===== src/rtl/uart_pkg.sv =====
// Shared UART definitions: receiver/transmitter FSM states, frame geometry and default bit timing.
package uart_pkg;

    typedef enum logic [1:0] {IDLE, START, DATA, STOP} uart_state_e;

    localparam int DATA_BITS            = 8;
    localparam int STORED_BITS          = 7;
    localparam int DEFAULT_CLKS_PER_BIT = 217;

    function automatic logic maj3(input logic a, input logic b, input logic c);
        return (a & b) | (a & c) | (b & c);
    endfunction

endpackage


===== src/rtl/uart_rx_if.sv =====
// Receiver signal bundle: serial line and ack in, character plus sticky status out.
interface uart_rx_if;
    import uart_pkg::*;

    logic                   rx;
    logic                   ack;
    logic [STORED_BITS-1:0] data;
    logic                   avail;
    logic                   overrun;
    logic                   frame_err;

    modport slave  (input rx, ack, output data, avail, overrun, frame_err);
    modport master (output rx, ack, input data, avail, overrun, frame_err);

endinterface


===== src/rtl/sync2.sv =====
// Two-flop synchronizer for an asynchronous single-bit input, with selectable reset level.
module sync2 #(
    parameter logic RST_VAL = 1'b1
) (
    input  logic clk,
    input  logic reset,
    input  logic d_i,
    output logic q_o
);

    logic [1:0] ff_q;

    always_ff @(posedge clk or posedge reset) begin
        if (reset) ff_q <= {2{RST_VAL}};
        else       ff_q <= {ff_q[0], d_i};
    end

    assign q_o = ff_q[1];

endmodule


===== src/rtl/uart_rx.sv =====
// 8N1 UART receiver keeping the low 7 data bits; UART_RX_MAJORITY_EN enables 2-of-3 sampling.
module uart_rx import uart_pkg::*; #(
    parameter int CLKS_PER_BIT = DEFAULT_CLKS_PER_BIT
) (
    input  logic     clk,
    input  logic     reset,
    uart_rx_if.slave bus
);

    localparam logic [15:0] LAST_CNT = 16'(CLKS_PER_BIT - 1);
`ifdef UART_RX_MAJORITY_EN
    // Decisions land one cycle after the nominal sample point so its successor is available.
    localparam logic [15:0] START_CNT = 16'(CLKS_PER_BIT / 2 + 1);
`else
    localparam logic [15:0] START_CNT = 16'(CLKS_PER_BIT / 2);
`endif

    uart_state_e            state_q;
    logic [15:0]            cnt_q;
    logic [2:0]             idx_q;
    logic [STORED_BITS-1:0] shift_q;
    logic [STORED_BITS-1:0] data_q;
    logic                   avail_q;
    logic                   overrun_q;
    logic                   frame_err_q;
    logic                   rx_s;
    logic                   smp_d;

    sync2 #(.RST_VAL(1'b1)) u_sync (
        .clk   (clk),
        .reset (reset),
        .d_i   (bus.rx),
        .q_o   (rx_s)
    );

`ifdef UART_RX_MAJORITY_EN
    logic [1:0] hist_q;

    always_ff @(posedge clk or posedge reset) begin
        if (reset) hist_q <= 2'b11;
        else       hist_q <= {hist_q[0], rx_s};
    end

    assign smp_d = maj3(rx_s, hist_q[0], hist_q[1]);
`else
    assign smp_d = rx_s;
`endif

    always_ff @(posedge clk or posedge reset) begin
        if (reset) begin
            state_q     <= IDLE;
            cnt_q       <= '0;
            idx_q       <= '0;
            shift_q     <= '0;
            data_q      <= '0;
            avail_q     <= 1'b0;
            overrun_q   <= 1'b0;
            frame_err_q <= 1'b0;
        end else begin
            // Status clears first so a same-cycle frame event below overrides it.
            if (bus.ack) begin
                avail_q     <= 1'b0;
                overrun_q   <= 1'b0;
                frame_err_q <= 1'b0;
            end
            cnt_q <= cnt_q + 16'd1;
            case (state_q)
                IDLE: begin
                    cnt_q <= '0;
                    idx_q <= '0;
                    if (!rx_s) state_q <= START;
                end
                START: begin
                    if (cnt_q == START_CNT) begin
                        cnt_q   <= '0;
                        state_q <= smp_d ? IDLE : DATA;
                    end
                end
                DATA: begin
                    if (cnt_q == LAST_CNT) begin
                        cnt_q <= '0;
                        idx_q <= idx_q + 3'd1;
                        if (idx_q < 3'(STORED_BITS)) shift_q[idx_q] <= smp_d;
                        if (idx_q == 3'(DATA_BITS - 1)) state_q <= STOP;
                    end
                end
                STOP: begin
                    if (cnt_q == LAST_CNT) begin
                        cnt_q   <= '0;
                        state_q <= IDLE;
                        if (!smp_d) begin
                            frame_err_q <= 1'b1;
                        end else if (avail_q && !bus.ack) begin
                            overrun_q <= 1'b1;
                        end else begin
                            data_q  <= shift_q;
                            avail_q <= 1'b1;
                        end
                    end
                end
                default: state_q <= IDLE;
            endcase
        end
    end

    assign bus.data      = data_q;
    assign bus.avail     = avail_q;
    assign bus.overrun   = overrun_q;
    assign bus.frame_err = frame_err_q;

endmodule


===== src/flat_wrapper.sv =====
// flat-port wrapper written by rule: the top's interface ports become plain ports
module uart_rx_flat import uart_pkg::*;
#(
    parameter int CLKS_PER_BIT = DEFAULT_CLKS_PER_BIT
)
  (clk, reset, bus_rx, bus_ack, bus_data, bus_avail, bus_overrun, bus_frame_err);
  uart_rx_if bus_i ();
  input  logic clk;
  input  logic reset;
  input wire logic [$bits(bus_i.rx)-1:0] bus_rx;
  input wire logic [$bits(bus_i.ack)-1:0] bus_ack;
  output wire logic [$bits(bus_i.data)-1:0] bus_data;
  output wire logic [$bits(bus_i.avail)-1:0] bus_avail;
  output wire logic [$bits(bus_i.overrun)-1:0] bus_overrun;
  output wire logic [$bits(bus_i.frame_err)-1:0] bus_frame_err;
  assign bus_i.rx = bus_rx;
  assign bus_i.ack = bus_ack;
  assign bus_data = bus_i.data;
  assign bus_avail = bus_i.avail;
  assign bus_overrun = bus_i.overrun;
  assign bus_frame_err = bus_i.frame_err;
  uart_rx #(.CLKS_PER_BIT(CLKS_PER_BIT)) u_core (.clk(clk), .reset(reset), .bus(bus_i));
endmodule

===== config.mk =====
export PLATFORM = ihp-sg13g2
export DESIGN_NAME = uart_rx_flat
export DESIGN_NICKNAME = d
export VERILOG_FILES = /design/src/rtl/uart_pkg.sv /design/src/rtl/uart_rx_if.sv /design/src/rtl/sync2.sv /design/src/rtl/uart_rx.sv /design/src/flat_wrapper.sv
export SDC_FILE = /design/constraint.sdc
export NUM_CORES = 1
export LEC_CHECK = 0
export BUFFER_PORTS_ARGS = -buffer_cell sg13g2_buf_2
export CAP_MARGIN = 20
export CORE_ASPECT_RATIO = 1.4
export CORE_MARGIN = 20
export CORE_UTILIZATION = 60
export DETAILED_ROUTE_END_ITERATION = 10
export PLACE_DENSITY_LB_ADDON = 0.15
export REMOVE_ABC_BUFFERS = 1
export SYNTH_ARGS = -nofsm -noshare
export SYNTH_HDL_FRONTEND = slang
export SYNTH_HIERARCHICAL = 1
export SYNTH_SLANG_ARGS = --single-unit

===== constraint.sdc =====
create_clock -name clk -period 3 [get_ports clk]
set_clock_uncertainty 0.15 [all_clocks]
set_input_delay 0.75 -clock clk [delete_from_list [all_inputs] [get_ports clk]]
set_output_delay 0.75 -clock clk [all_outputs]
set_load 0.005 [all_outputs]

==> Word-level counts from Yosys, hierarchy flattened <==
Index checks and enable logic that the tools add are counted.
{ "word_totals": {"inputBits": 4, "out_inout_bits": 10, "register_bits": 40, "wordCells": 65} }
{ "classes": {"n_addsub": 2, "eq_ne": 11, "n_reduce_logical": 10, "bitwise": 1, "magnitude_cmp": 3, "mux": 29} }
{ "ops": {"columns": ["operator", "count"], "rows": [
  ["$pmux W16 S3", 1],
  ["$mux W16", 2],
  ["$add A16 B1 Y16 const B", 1],
  ["$eq A16 B7 Y1 const B", 1],
  ["$eq A16 B8 Y1 const B", 1],
  ["$mux W1", 15],
  ["$mux W2", 6],
  ["$ne A2 B1 Y1 const B", 4],
  ["$pmux W2 S4", 1],
  ["$bwmux W7", 1],
  ["$pmux W3 S2", 1],
  ["$reduce_and A5 Y1", 1],
  ["$eq A2 B2 Y1 const B", 2],
  ["$lt A3 B4 Y1 const B", 1],
  ["$reduce_and A4 Y1", 1],
  ["$add A3 B1 Y3 const B", 1],
  ["$demux W1 S3", 1],
  ["$eq A3 B3 Y1 const B", 1],
  ["$ge A3 B1 Y1 const B", 1],
  ["$lt A3 B3 Y1 const B", 1],
  ["$mux W3", 1],
  ["$reduce_and A3 Y1", 1],
  ["$eq A2 B1 Y1 const B", 1],
  ["$logic_and A1 B1 Y1", 2],
  ["7 further kinds", 7]
]} }

==> Longest topological paths before layout <==
Gate-level depths: netlist of run 1.
{ "depth": {"word_depth": 6, "depth_mapped": 5, "mapped_depth_nobuf": 4} }

==> Cells and area by module <==
The synthesis of run 1 kept the hierarchy.
{ "modules_own_cells": {"columns": ["mod", "instances", "seq_area_each_um2", "cells_each", "area_per_inst_um2"], "rows": [
  ["uart_rx", 1, 1861.6, 184, 3392.9],
  ["sync2", 1, 98.0, 5, 119.8]
]} }

==> Worst setup path before layout of run 1 <==
Ideal clock, no wire load.
{ "synth_timing": {"path_type": "in2reg", "startpoint": "input bus_ack", "endpoint": "register u_core.data_q[0], in the netlist u_core/bus.data[0]", "setup_slack_ns": 1.328, "setup_ns": 0.122, "path_buffers": 0, "required_time_ns": 2.728, "cell_stages": 4, "t_arrival_ns": 1.400, "cell_sequence": "nand2b_1 > nand2_1 > nor4_2 > mux2_1"} }
{ "synth_between": {"elab_chain_len": 4} }
{ "synth_rtl": {"columns": ["item", "line", "rtl"], "rows": [
  ["start: declaration", "flat_wrapper.sv:11", "input wire logic [$bits(bus_i.ack)-1:0] bus_ack;"],
  ["$logic_not A1 Y1", "uart_rx.sv:93", "end else if (avail_q && !bus.ack) begin"],
  ["$logic_and A1 B1 Y1", "uart_rx.sv:93", null],
  ["$not A1 Y1 (no source line)", null, null],
  ["$reduce_and A4 Y1 (no source line)", null, null],
  ["end signal: assignment", "uart_rx.sv:96", "data_q <= shift_q;"],
  ["end: declaration", "uart_rx.sv:22", "logic [STORED_BITS-1:0] data_q;"]
]} }
Every way passes these cells.
A chain may end at the register's enable or synchronous reset.

==> Worst setup path in the final report of run 1 <==
{ "layout_timing": {"startpoint": "input bus_ack", "endpoint": "register u_core.data_q[2], in the netlist u_core/bus.data[2]"} }
The elaborated chain is that of the path after synthesis.

==> flow_summary.ini, run 1 <==
[final_layout]
regArea_um2 = 1960
drive_above_1_share_pct = 13.02
diodes = 0
fillCellCount = 257
multi_input_area_um2 = 1432
nets = 221
area_delta_synth_final_pct = 7.903

[outcome]
status = finished, final reports clean

[worst_hold_path]
min_path_type = reg -> reg

[worst_setup_path]
crit_path_top_delay_cell = nor4_2
arrival_ns = 1.58
crit_chain = buf_2, nand2b_1, nand2_1, nor4_2, mux2_1
critPathKind = in -> reg
cp-start-kind = input pin
cp-end-kind = flop
critPathMaxFanout = 7
cp.required_ns = 2.95
slowest_delay_ns = 0.35

[synth]
yosysMostFrequentCell = dfrbpq_1
synth.distinct_cells = 22
avgSynthCellArea_um2 = 18.59
synth-seq-cells = 40
synth.area.top_cells = dfrbpq_1 (56%), mux2_1 (7.2%), nand4_1 (5.3%), xnor2_1 (4.1%), nor2_1 (3.5%)
seq_area_frac_synth_pct = 55.79
synth_top_area_share_pct = 55.79
syn-cell-area_um2 = 3513
synth_common_cells = dfrbpq_1 (40), nand4_1 (17), nor2_1 (17)
synth_warnings = 5
synthCells = 189
yosysTopAreaCell = dfrbpq_1
ys.flop_type = dfrbpq_1

[drt]
wire_per_inst_um = 23.48
viasPerCell = 6.716
drt-total-wl_um = 5049
vias = 1444
initialDrtViolationCount = 76
firstDrtPassIters = 4
ant_nets = 0
drc = 0

[timing]
fmax_mhz = 614.4
hold_viol_final = 0
min_period_ns = 1.627
relSlewSlack_pct = 82.48
drv_fanout = 0
rsz0062_at_grt = false
final_max_slew_viol_count = 0
tightest_slew_ns = 0.4394
fin_crit_sh_pct = 54.25
tns_ns = 0
setup_viol = 0

[grt]
first_global_vias = 1378
grt_max_degree = 9
grt-ovfl-total = 0
antenna_found_initial = 0
track_usage_pct = 5.567
grt_pass1_wl_um = 8337

[pwr]
p_leak_uw = 0.1324
total_power_uw = 1065
ir_worst_vdd_mv = 1.810
powerDensity_nw_per_um2 = 281.1

[clocking]
ctsResizeCount = 0
clockBufferDepth = 2
h-tree-depth = 3
cts_root_buf = buf_4
clock_latency_ns = 0.22
cts_buffers = 9
cts_setup_buffers = 0
hold_buffers = 0
cts_tree = built
clkTransAtPathRegs_ns = 0.04
cts.sinks = 40

[die]
core-area_um2 = 5592
io_pins = 14
num_tap_cells = 0
die_h_um = 130.5
dieArea_um2 = 13660
start_util_pct = 62.82
rows = 23
die_width_um = 104.7

[placed_design]
portBuffers = 13
place.gp.congestion = 0.4554
place_hpwl_um = 3940

[run]
drv_cap = 0
[path summary, 6_finish.rpt]
check | from | to | slack [ns] | depth (start not counted)
worst min register to register | u_core/u_sync/ff_q[0] | u_core/u_sync/ff_q[1] | 0.05 | 0
worst max-delay path | bus_ack | u_core/bus.data[2] | 1.37 | 5
min in group asynchronous | reset | u_core/u_sync/ff_q[0] | 0.58 | 2
worst max register to register | u_core/cnt_q[12] | u_core/bus.data[2] | 1.38 | 4
worst min-delay path | u_core/u_sync/ff_q[0] | u_core/u_sync/ff_q[1] | 0.05 | 0
max in group asynchronous | reset | u_core/bus.overrun | 1.49 | 4
[cell type report]
class                      instances  share of cell area, %
sequential                        40                  51.70
clock buffer                       9                  3.447
inverter                          12                  1.867
multi-input combinational        130                  37.77
timing repair buffer              24                  5.218
[per-stage QoR]
step	cell area [um2]	setup WS [ns]	cells	hold slack [ns]	utilization, %
2_1_floorplan	3462	1.231	182	0.03358	-
6_report	3790	1.373	215	0.05125	67.78
4_1_cts	3790	1.358	215	0.05478	67.78
5_1_grt	3790	1.260	215	0.05933	67.78
3_3_place_gp	3660	1.175	206	0.03780	65.44
3_5_place_dp	3660	1.131	206	0.04132	65.44
[sequential cells by signal (all words and copies together), names as in the netlist]
signal,flops
u_core/bus.avail,1
u_core/bus.data,7
u_core/state_q,2
u_core/bus.overrun,1
u_core/u_sync/ff_q,2
u_core/idx_q,3
u_core/shift_q,7
u_core/cnt_q,16
u_core/bus.frame_err,1
[critical path: cells and delay by family]
kind,cells,cell delay [ns]
and+or+nand+nor,3,0.52
muxes,1,0.25
buffers and inverters,1,0.06
[cells in the final DEF, fill, tap and decap left out, drive strengths merged, types with 2 or more instances in the layout]
| cell | count |
|---|---|
| dfrbpq | 40 |
| buf | 33 |
| nor2 | 17 |
| nand4 | 17 |
| mux2 | 14 |
| nand2 | 14 |
| inv | 12 |
| nor3 | 11 |
| xnor2 | 10 |
| o21ai | 9 |
| nor4 | 9 |
| nand3 | 6 |
| xor2 | 5 |
| a21oi | 5 |
| and2 | 4 |
| nand2b | 3 |
| and4 | 2 |
| a21o | 2 |
[report_power, final]
group,switching [uW],internal [uW],total [uW]
Sequential,27.2,760,788
Combinational,33.5,24.6,58.2
Clock,110,110,220
Total,171,895,1070
[cell families (layout without fill, tap and decap cells)]
family | after synthesis | after routing | share of synthesized area [%]
buffers and inverters | 19 | 45 | 3.461
AND/OR/NAND/NOR | 84 | 84 | 22.68
flip-flops | 40 | 40 | 55.79
AO/OA/AOI/OAI | 17 | 17 | 4.648
XOR/XNOR | 15 | 15 | 6.198
multiplexers | 14 | 14 | 7.231
[layer usage]
layer	up-vias	wire length, um	GRT usage (%)
Metal5	-	0	0
Metal4	0	310	0.07057
Metal3	58	1822	7.173
Metal2	635	2916	16.16
Metal1	751	-	-
(Power assumes the default switching activity.)
==> inputs of run 2 (changes only) <==
CORE_UTILIZATION = 59   (was 60)
clock period = 1.7 ns   (was 3 ns; I/O delays follow)
==> flow_summary.ini, run 2 (synthesis results as in run 1) <==
[grt]
track_usage_pct = 5.827
grt_pass1_wl_um = 8798
grt-ovfl-total = 0
grt_max_degree = 9
first_global_vias = 1464
antenna_found_initial = 0

[outcome]
status = finished, final reports clean

[final_layout]
drive_above_1_share_pct = 13.30
final_common_cell = dfrbpq_1
nets = 224
largest_reg_flops = 16
fillCellCount = 273
area_delta_synth_final_pct = 8.988
diodes = 0
fin_area_um2 = 3828
regMostFlops = u_core/cnt_q
mostFrequentLayoutCells = dfrbpq_1 (40), nor2_1 (17), nand4_1 (17)

[timing]
hold_ws_ns = 0.04461
fmax_mhz = 660.1
final_max_slew_viol_count = 0
tightest_slew_ns = 0.4432
relSlewSlack_pct = 82.33
drv_fanout = 0
rsz0062_at_grt = false
hold_viol_final = 0
fin_crit_sh_pct = 89.11
setup_viol = 0
tns_ns = 0
min_period_ns = 1.515

[worst_setup_path]
critPathBufInv = 1
r2r_cells = 5
cp.required_ns = 1.65
cp-end-kind = flop
crit_path_top_delay_cell = nand4_1
ff2ff_setup_slack_ns = 0.19
timing.rr.start = u_core/cnt_q[10]
arrival_ns = 1.47
critPathKind = reg -> reg
r2r_end = u_core/bus.data[0]
slowest_delay_ns = 0.26
crit_chain = nor4_2, nand4_1, nor4_2, buf_1, mux2_1
crit_path_frequent_cell = nor4_2
cp-start-kind = flop
crit_family = simple AND/OR/NAND/NOR gates
critPathMaxFanout = 7

[clocking]
clock_latency_ns = 0.22
cts_buffers = 9
ctsResizeCount = 0
clockBufferDepth = 2
cts.sinks = 40
cts_root_buf = buf_4
hold_buffers = 0
cts_tree = built
clkTransAtPathRegs_ns = 0.04
h-tree-depth = 3
cts_setup_buffers = 0

[drt]
ant_nets = 0
vias = 1481
initialDrtViolationCount = 119
firstDrtPassIters = 4
wire_per_inst_um = 24.70
drc = 0
viasPerCell = 6.794
drt-total-wl_um = 5385

[die]
core-area_um2 = 5634
dieArea_um2 = 13810
die_width_um = 105.2
io_pins = 14
die_h_um = 131.3
start_util_pct = 62.35
num_tap_cells = 0
rows = 23

[run]
drv_cap = 0

[worst_hold_path]
min_path_cells = 0
min_from = u_core/u_sync/ff_q[0]
whs_endpoint = u_core/u_sync/ff_q[1]
min_path_type = reg -> reg

[pwr]
ir_worst_vdd_mv = 2.488
p_leak_uw = 0.1298
total_power_uw = 1890
powerDensity_nw_per_um2 = 493.6

[placed_design]
place.gp.congestion = 0.4531
placed_cell_area_um2 = 3698
place_hpwl_um = 4208
portBuffers = 13
run 2: cell types whose count changed in the layout (fill, tap and decap cells not counted):
cell | before | now
buf_1 | 11 | 13
buf_8 | 0 | 1
run 2: worst reg2reg max path: cells and delay by family, from the launching register on:
family	cells	stage delay, ns
buffers and inverters	1	0.22
flip-flops	1	0.21
multiplexers	1	0.20
AND/OR/NAND/NOR	3	0.61
run 2: area by class of cell:
class,instances,area (um2),share of cell area [%]
Clock buffer,9,130.6,3.412
Inverter,12,70.76,1.848
Multi-Input combinational cell,130,1432,37.39
Sequential cell,40,1960,51.18
Timing Repair Buffer,27,235.9,6.161
run 2: how the worst max path moves through the flow:
| stage | endpoint | depth (start not counted) | startpoint | slack [ns] |
|---|---|---|---|---|
| floorplan | u_core/bus.avail | 1 | reset | 0.26 |
| global placement | u_core/bus.data[1] | 5 | u_core/cnt_q[10] | 0.24 |
| detailed placement | u_core/bus.data[2] | 5 | u_core/cnt_q[14] | 0.20 |
| CTS | u_core/bus.data[0] | 5 | u_core/cnt_q[14] | 0.18 |
| global route | u_core/bus.data[1] | 5 | u_core/cnt_q[14] | 0.09 |
| finish | u_core/bus.data[0] | 5 | u_core/cnt_q[10] | 0.19 |
run 2: report_power, final:
group	switching, uW	internal, uW
Combinational	66.0	45.9
Clock	192	194
Sequential	49.7	1340
run 2: per-layer routing:
metal	up-vias	global-route usage [%]	routed length [um]
Metal1	757	-	-
Metal2	681	16.24	3179
Metal3	43	7.789	1966
Metal4	0	0.3493	239
Metal5	-	0	0
run 2: through the flow:
stage	utilization, %	setup slack [ns]	std cells
6_report	67.95	0.1852	218
5_1_grt	67.95	0.09453	218
4_1_cts	67.95	0.1830	218
3_5_place_dp	65.64	0.1976	209
3_3_place_gp	65.64	0.2378	209
2_1_floorplan	-	0.2563	182
==> inputs of run 3 (changes only) <==
CORE_MARGIN = not set   (was 20)
==> flow_summary.ini, run 3 (synthesis results as in run 1) <==
[outcome]
status = finished, final reports clean

[timing]
fmax_mhz = 652.6
final_max_slew_viol_count = 0
fin_crit_sh_pct = 90.13
drv_fanout = 0
hold_viol_final = 0
rsz0062_at_grt = false
relSlewSlack_pct = 85.15
min_period_ns = 1.532
tns_ns = 0
tightest_slew_ns = 0.3723
setup_viol = 0

[die]
die_h_um = 126.3
core-area_um2 = 5634
rows = 23
io_pins = 14
start_util_pct = 62.35
die_width_um = 100.2
dieArea_um2 = 12660
num_tap_cells = 0

[grt]
grt_use_metal3_pct = 8.064
grt_pass1_wl_um = 9108
grt.busiest_layer = Metal2
grt-ovfl-total = 0
antenna_found_initial = 0
grt_max_degree = 9
use_metal2_pct = 19.55
grt_use_metal4_pct = 0.3759
first_global_vias = 1445
track_usage_pct = 6.691

[run]
drv_cap = 0

[clocking]
cts_tree = built
cts_buffers = 9
clock_latency_ns = 0.22
ctsResizeCount = 0
h-tree-depth = 3
clockBufferDepth = 2
clkTransAtPathRegs_ns = 0.04
cts.sinks = 40
cts_setup_buffers = 0
cts_root_buf = buf_4
hold_buffers = 0

[drt]
ant_nets = 0
wire_per_inst_um = 24.18
drt-total-wl_um = 5344
viasPerCell = 6.575
initialDrtViolationCount = 85
drc = 0
vias = 1453
firstDrtPassIters = 4

[placed_design]
place.gp.congestion = 0.4355
dp.cells = 212
place_hpwl_um = 4157
portBuffers = 13

[worst_setup_path]
cp-start-kind = flop
ff2ff_setup_slack_ns = 0.17
r2r_end = u_core/bus.data[4]
crit_chain = nor4_2, nand4_1, nor4_2, buf_1, mux2_1
cp.required_ns = 1.66
crit_path_top_delay_cell = nand4_1
timing.rr.start = u_core/cnt_q[12]
critPathBufInv = 1
crit_family = simple AND/OR/NAND/NOR gates
crit_path_frequent_cell = nor4_2
arrival_ns = 1.49
slowest_delay_ns = 0.26
critPathKind = reg -> reg
critPathMaxFanout = 7
r2r_cells = 5
cp-end-kind = flop

[final_layout]
diodes = 0
drive_above_1_share_pct = 13.57
regMostFlops = u_core/cnt_q
final_common_cell = dfrbpq_1
final_cells = 221
area_delta_synth_final_pct = 9.659
largest_reg_flops = 16
mostFrequentLayoutCells = dfrbpq_1 (40), nor2_1 (17), nand4_1 (17)
nets = 227

[worst_hold_path]
min_path_type = reg -> reg
min_from = u_core/u_sync/ff_q[0]
whs_endpoint = u_core/u_sync/ff_q[1]
min_path_cells = 0

[pwr]
p_leak_uw = 0.1274
powerDensity_nw_per_um2 = 490.8
ir_worst_vdd_mv = 3.474
[run 3: cell types whose count changed in the layout (fill, tap and decap cells not counted)]
cell / before / now
buf_1: 13 / 15
buf_2: 13 / 14
[run 3: worst max path at each step]
stage,slack (ns),depth (start not counted),from,endpoint
after floorplan,0.26,1,reset,u_core/bus.avail
after global placement,0.24,5,u_core/cnt_q[10],u_core/bus.data[1]
after detailed placement,0.15,5,u_core/cnt_q[12],u_core/bus.data[4]
after CTS,0.15,5,u_core/cnt_q[12],u_core/bus.data[4]
after global routing,0.01,5,u_core/cnt_q[12],u_core/bus.data[2]
final,0.17,5,u_core/cnt_q[12],u_core/bus.data[4]
[run 3: routing by layer]
layer	share of wire (%)	wire, um	vias up
Metal5	0	0	-
Metal4	5.9	315	0
Metal3	35	1870	59
Metal2	59	3159	629
Metal1	-	-	765
[run 3: power breakdown]
| group | total (uW) | switching, uW | internal [uW] |
|---|---|---|---|
| clock network | 386 | 192 | 194 |
| registers | 1390 | 50.1 | 1340 |
| logic | 113 | 65.7 | 46.8 |
| total | 1890 | 308 | 1580 |
[run 3: layout make-up]
class,count,area (um2)
flip-flops and latches,40,1960
fillers,280,1782
multi-input cells,130,1432
repair buffers,30,259.5
clock buffers,9,130.6
inverters,12,70.76
[run 3: through the flow]
stage / setup WS (ns) / util (%) / total power (uW) / instance area [um2] / hold slack [ns]
2_1_floorplan: 0.2563 / - / 1474 / 3462 / 0.03358
3_3_place_gp: 0.2384 / 66.05 / 1507 / 3721 / 0.03779
3_5_place_dp: 0.1527 / 66.05 / 1519 / 3721 / 0.04251
4_1_cts: 0.1479 / 68.37 / 1901 / 3852 / 0.05388
5_1_grt: 0.01285 / 68.37 / 1954 / 3852 / 0.05698
6_report: 0.1678 / 68.37 / 1891 / 3852 / 0.05216
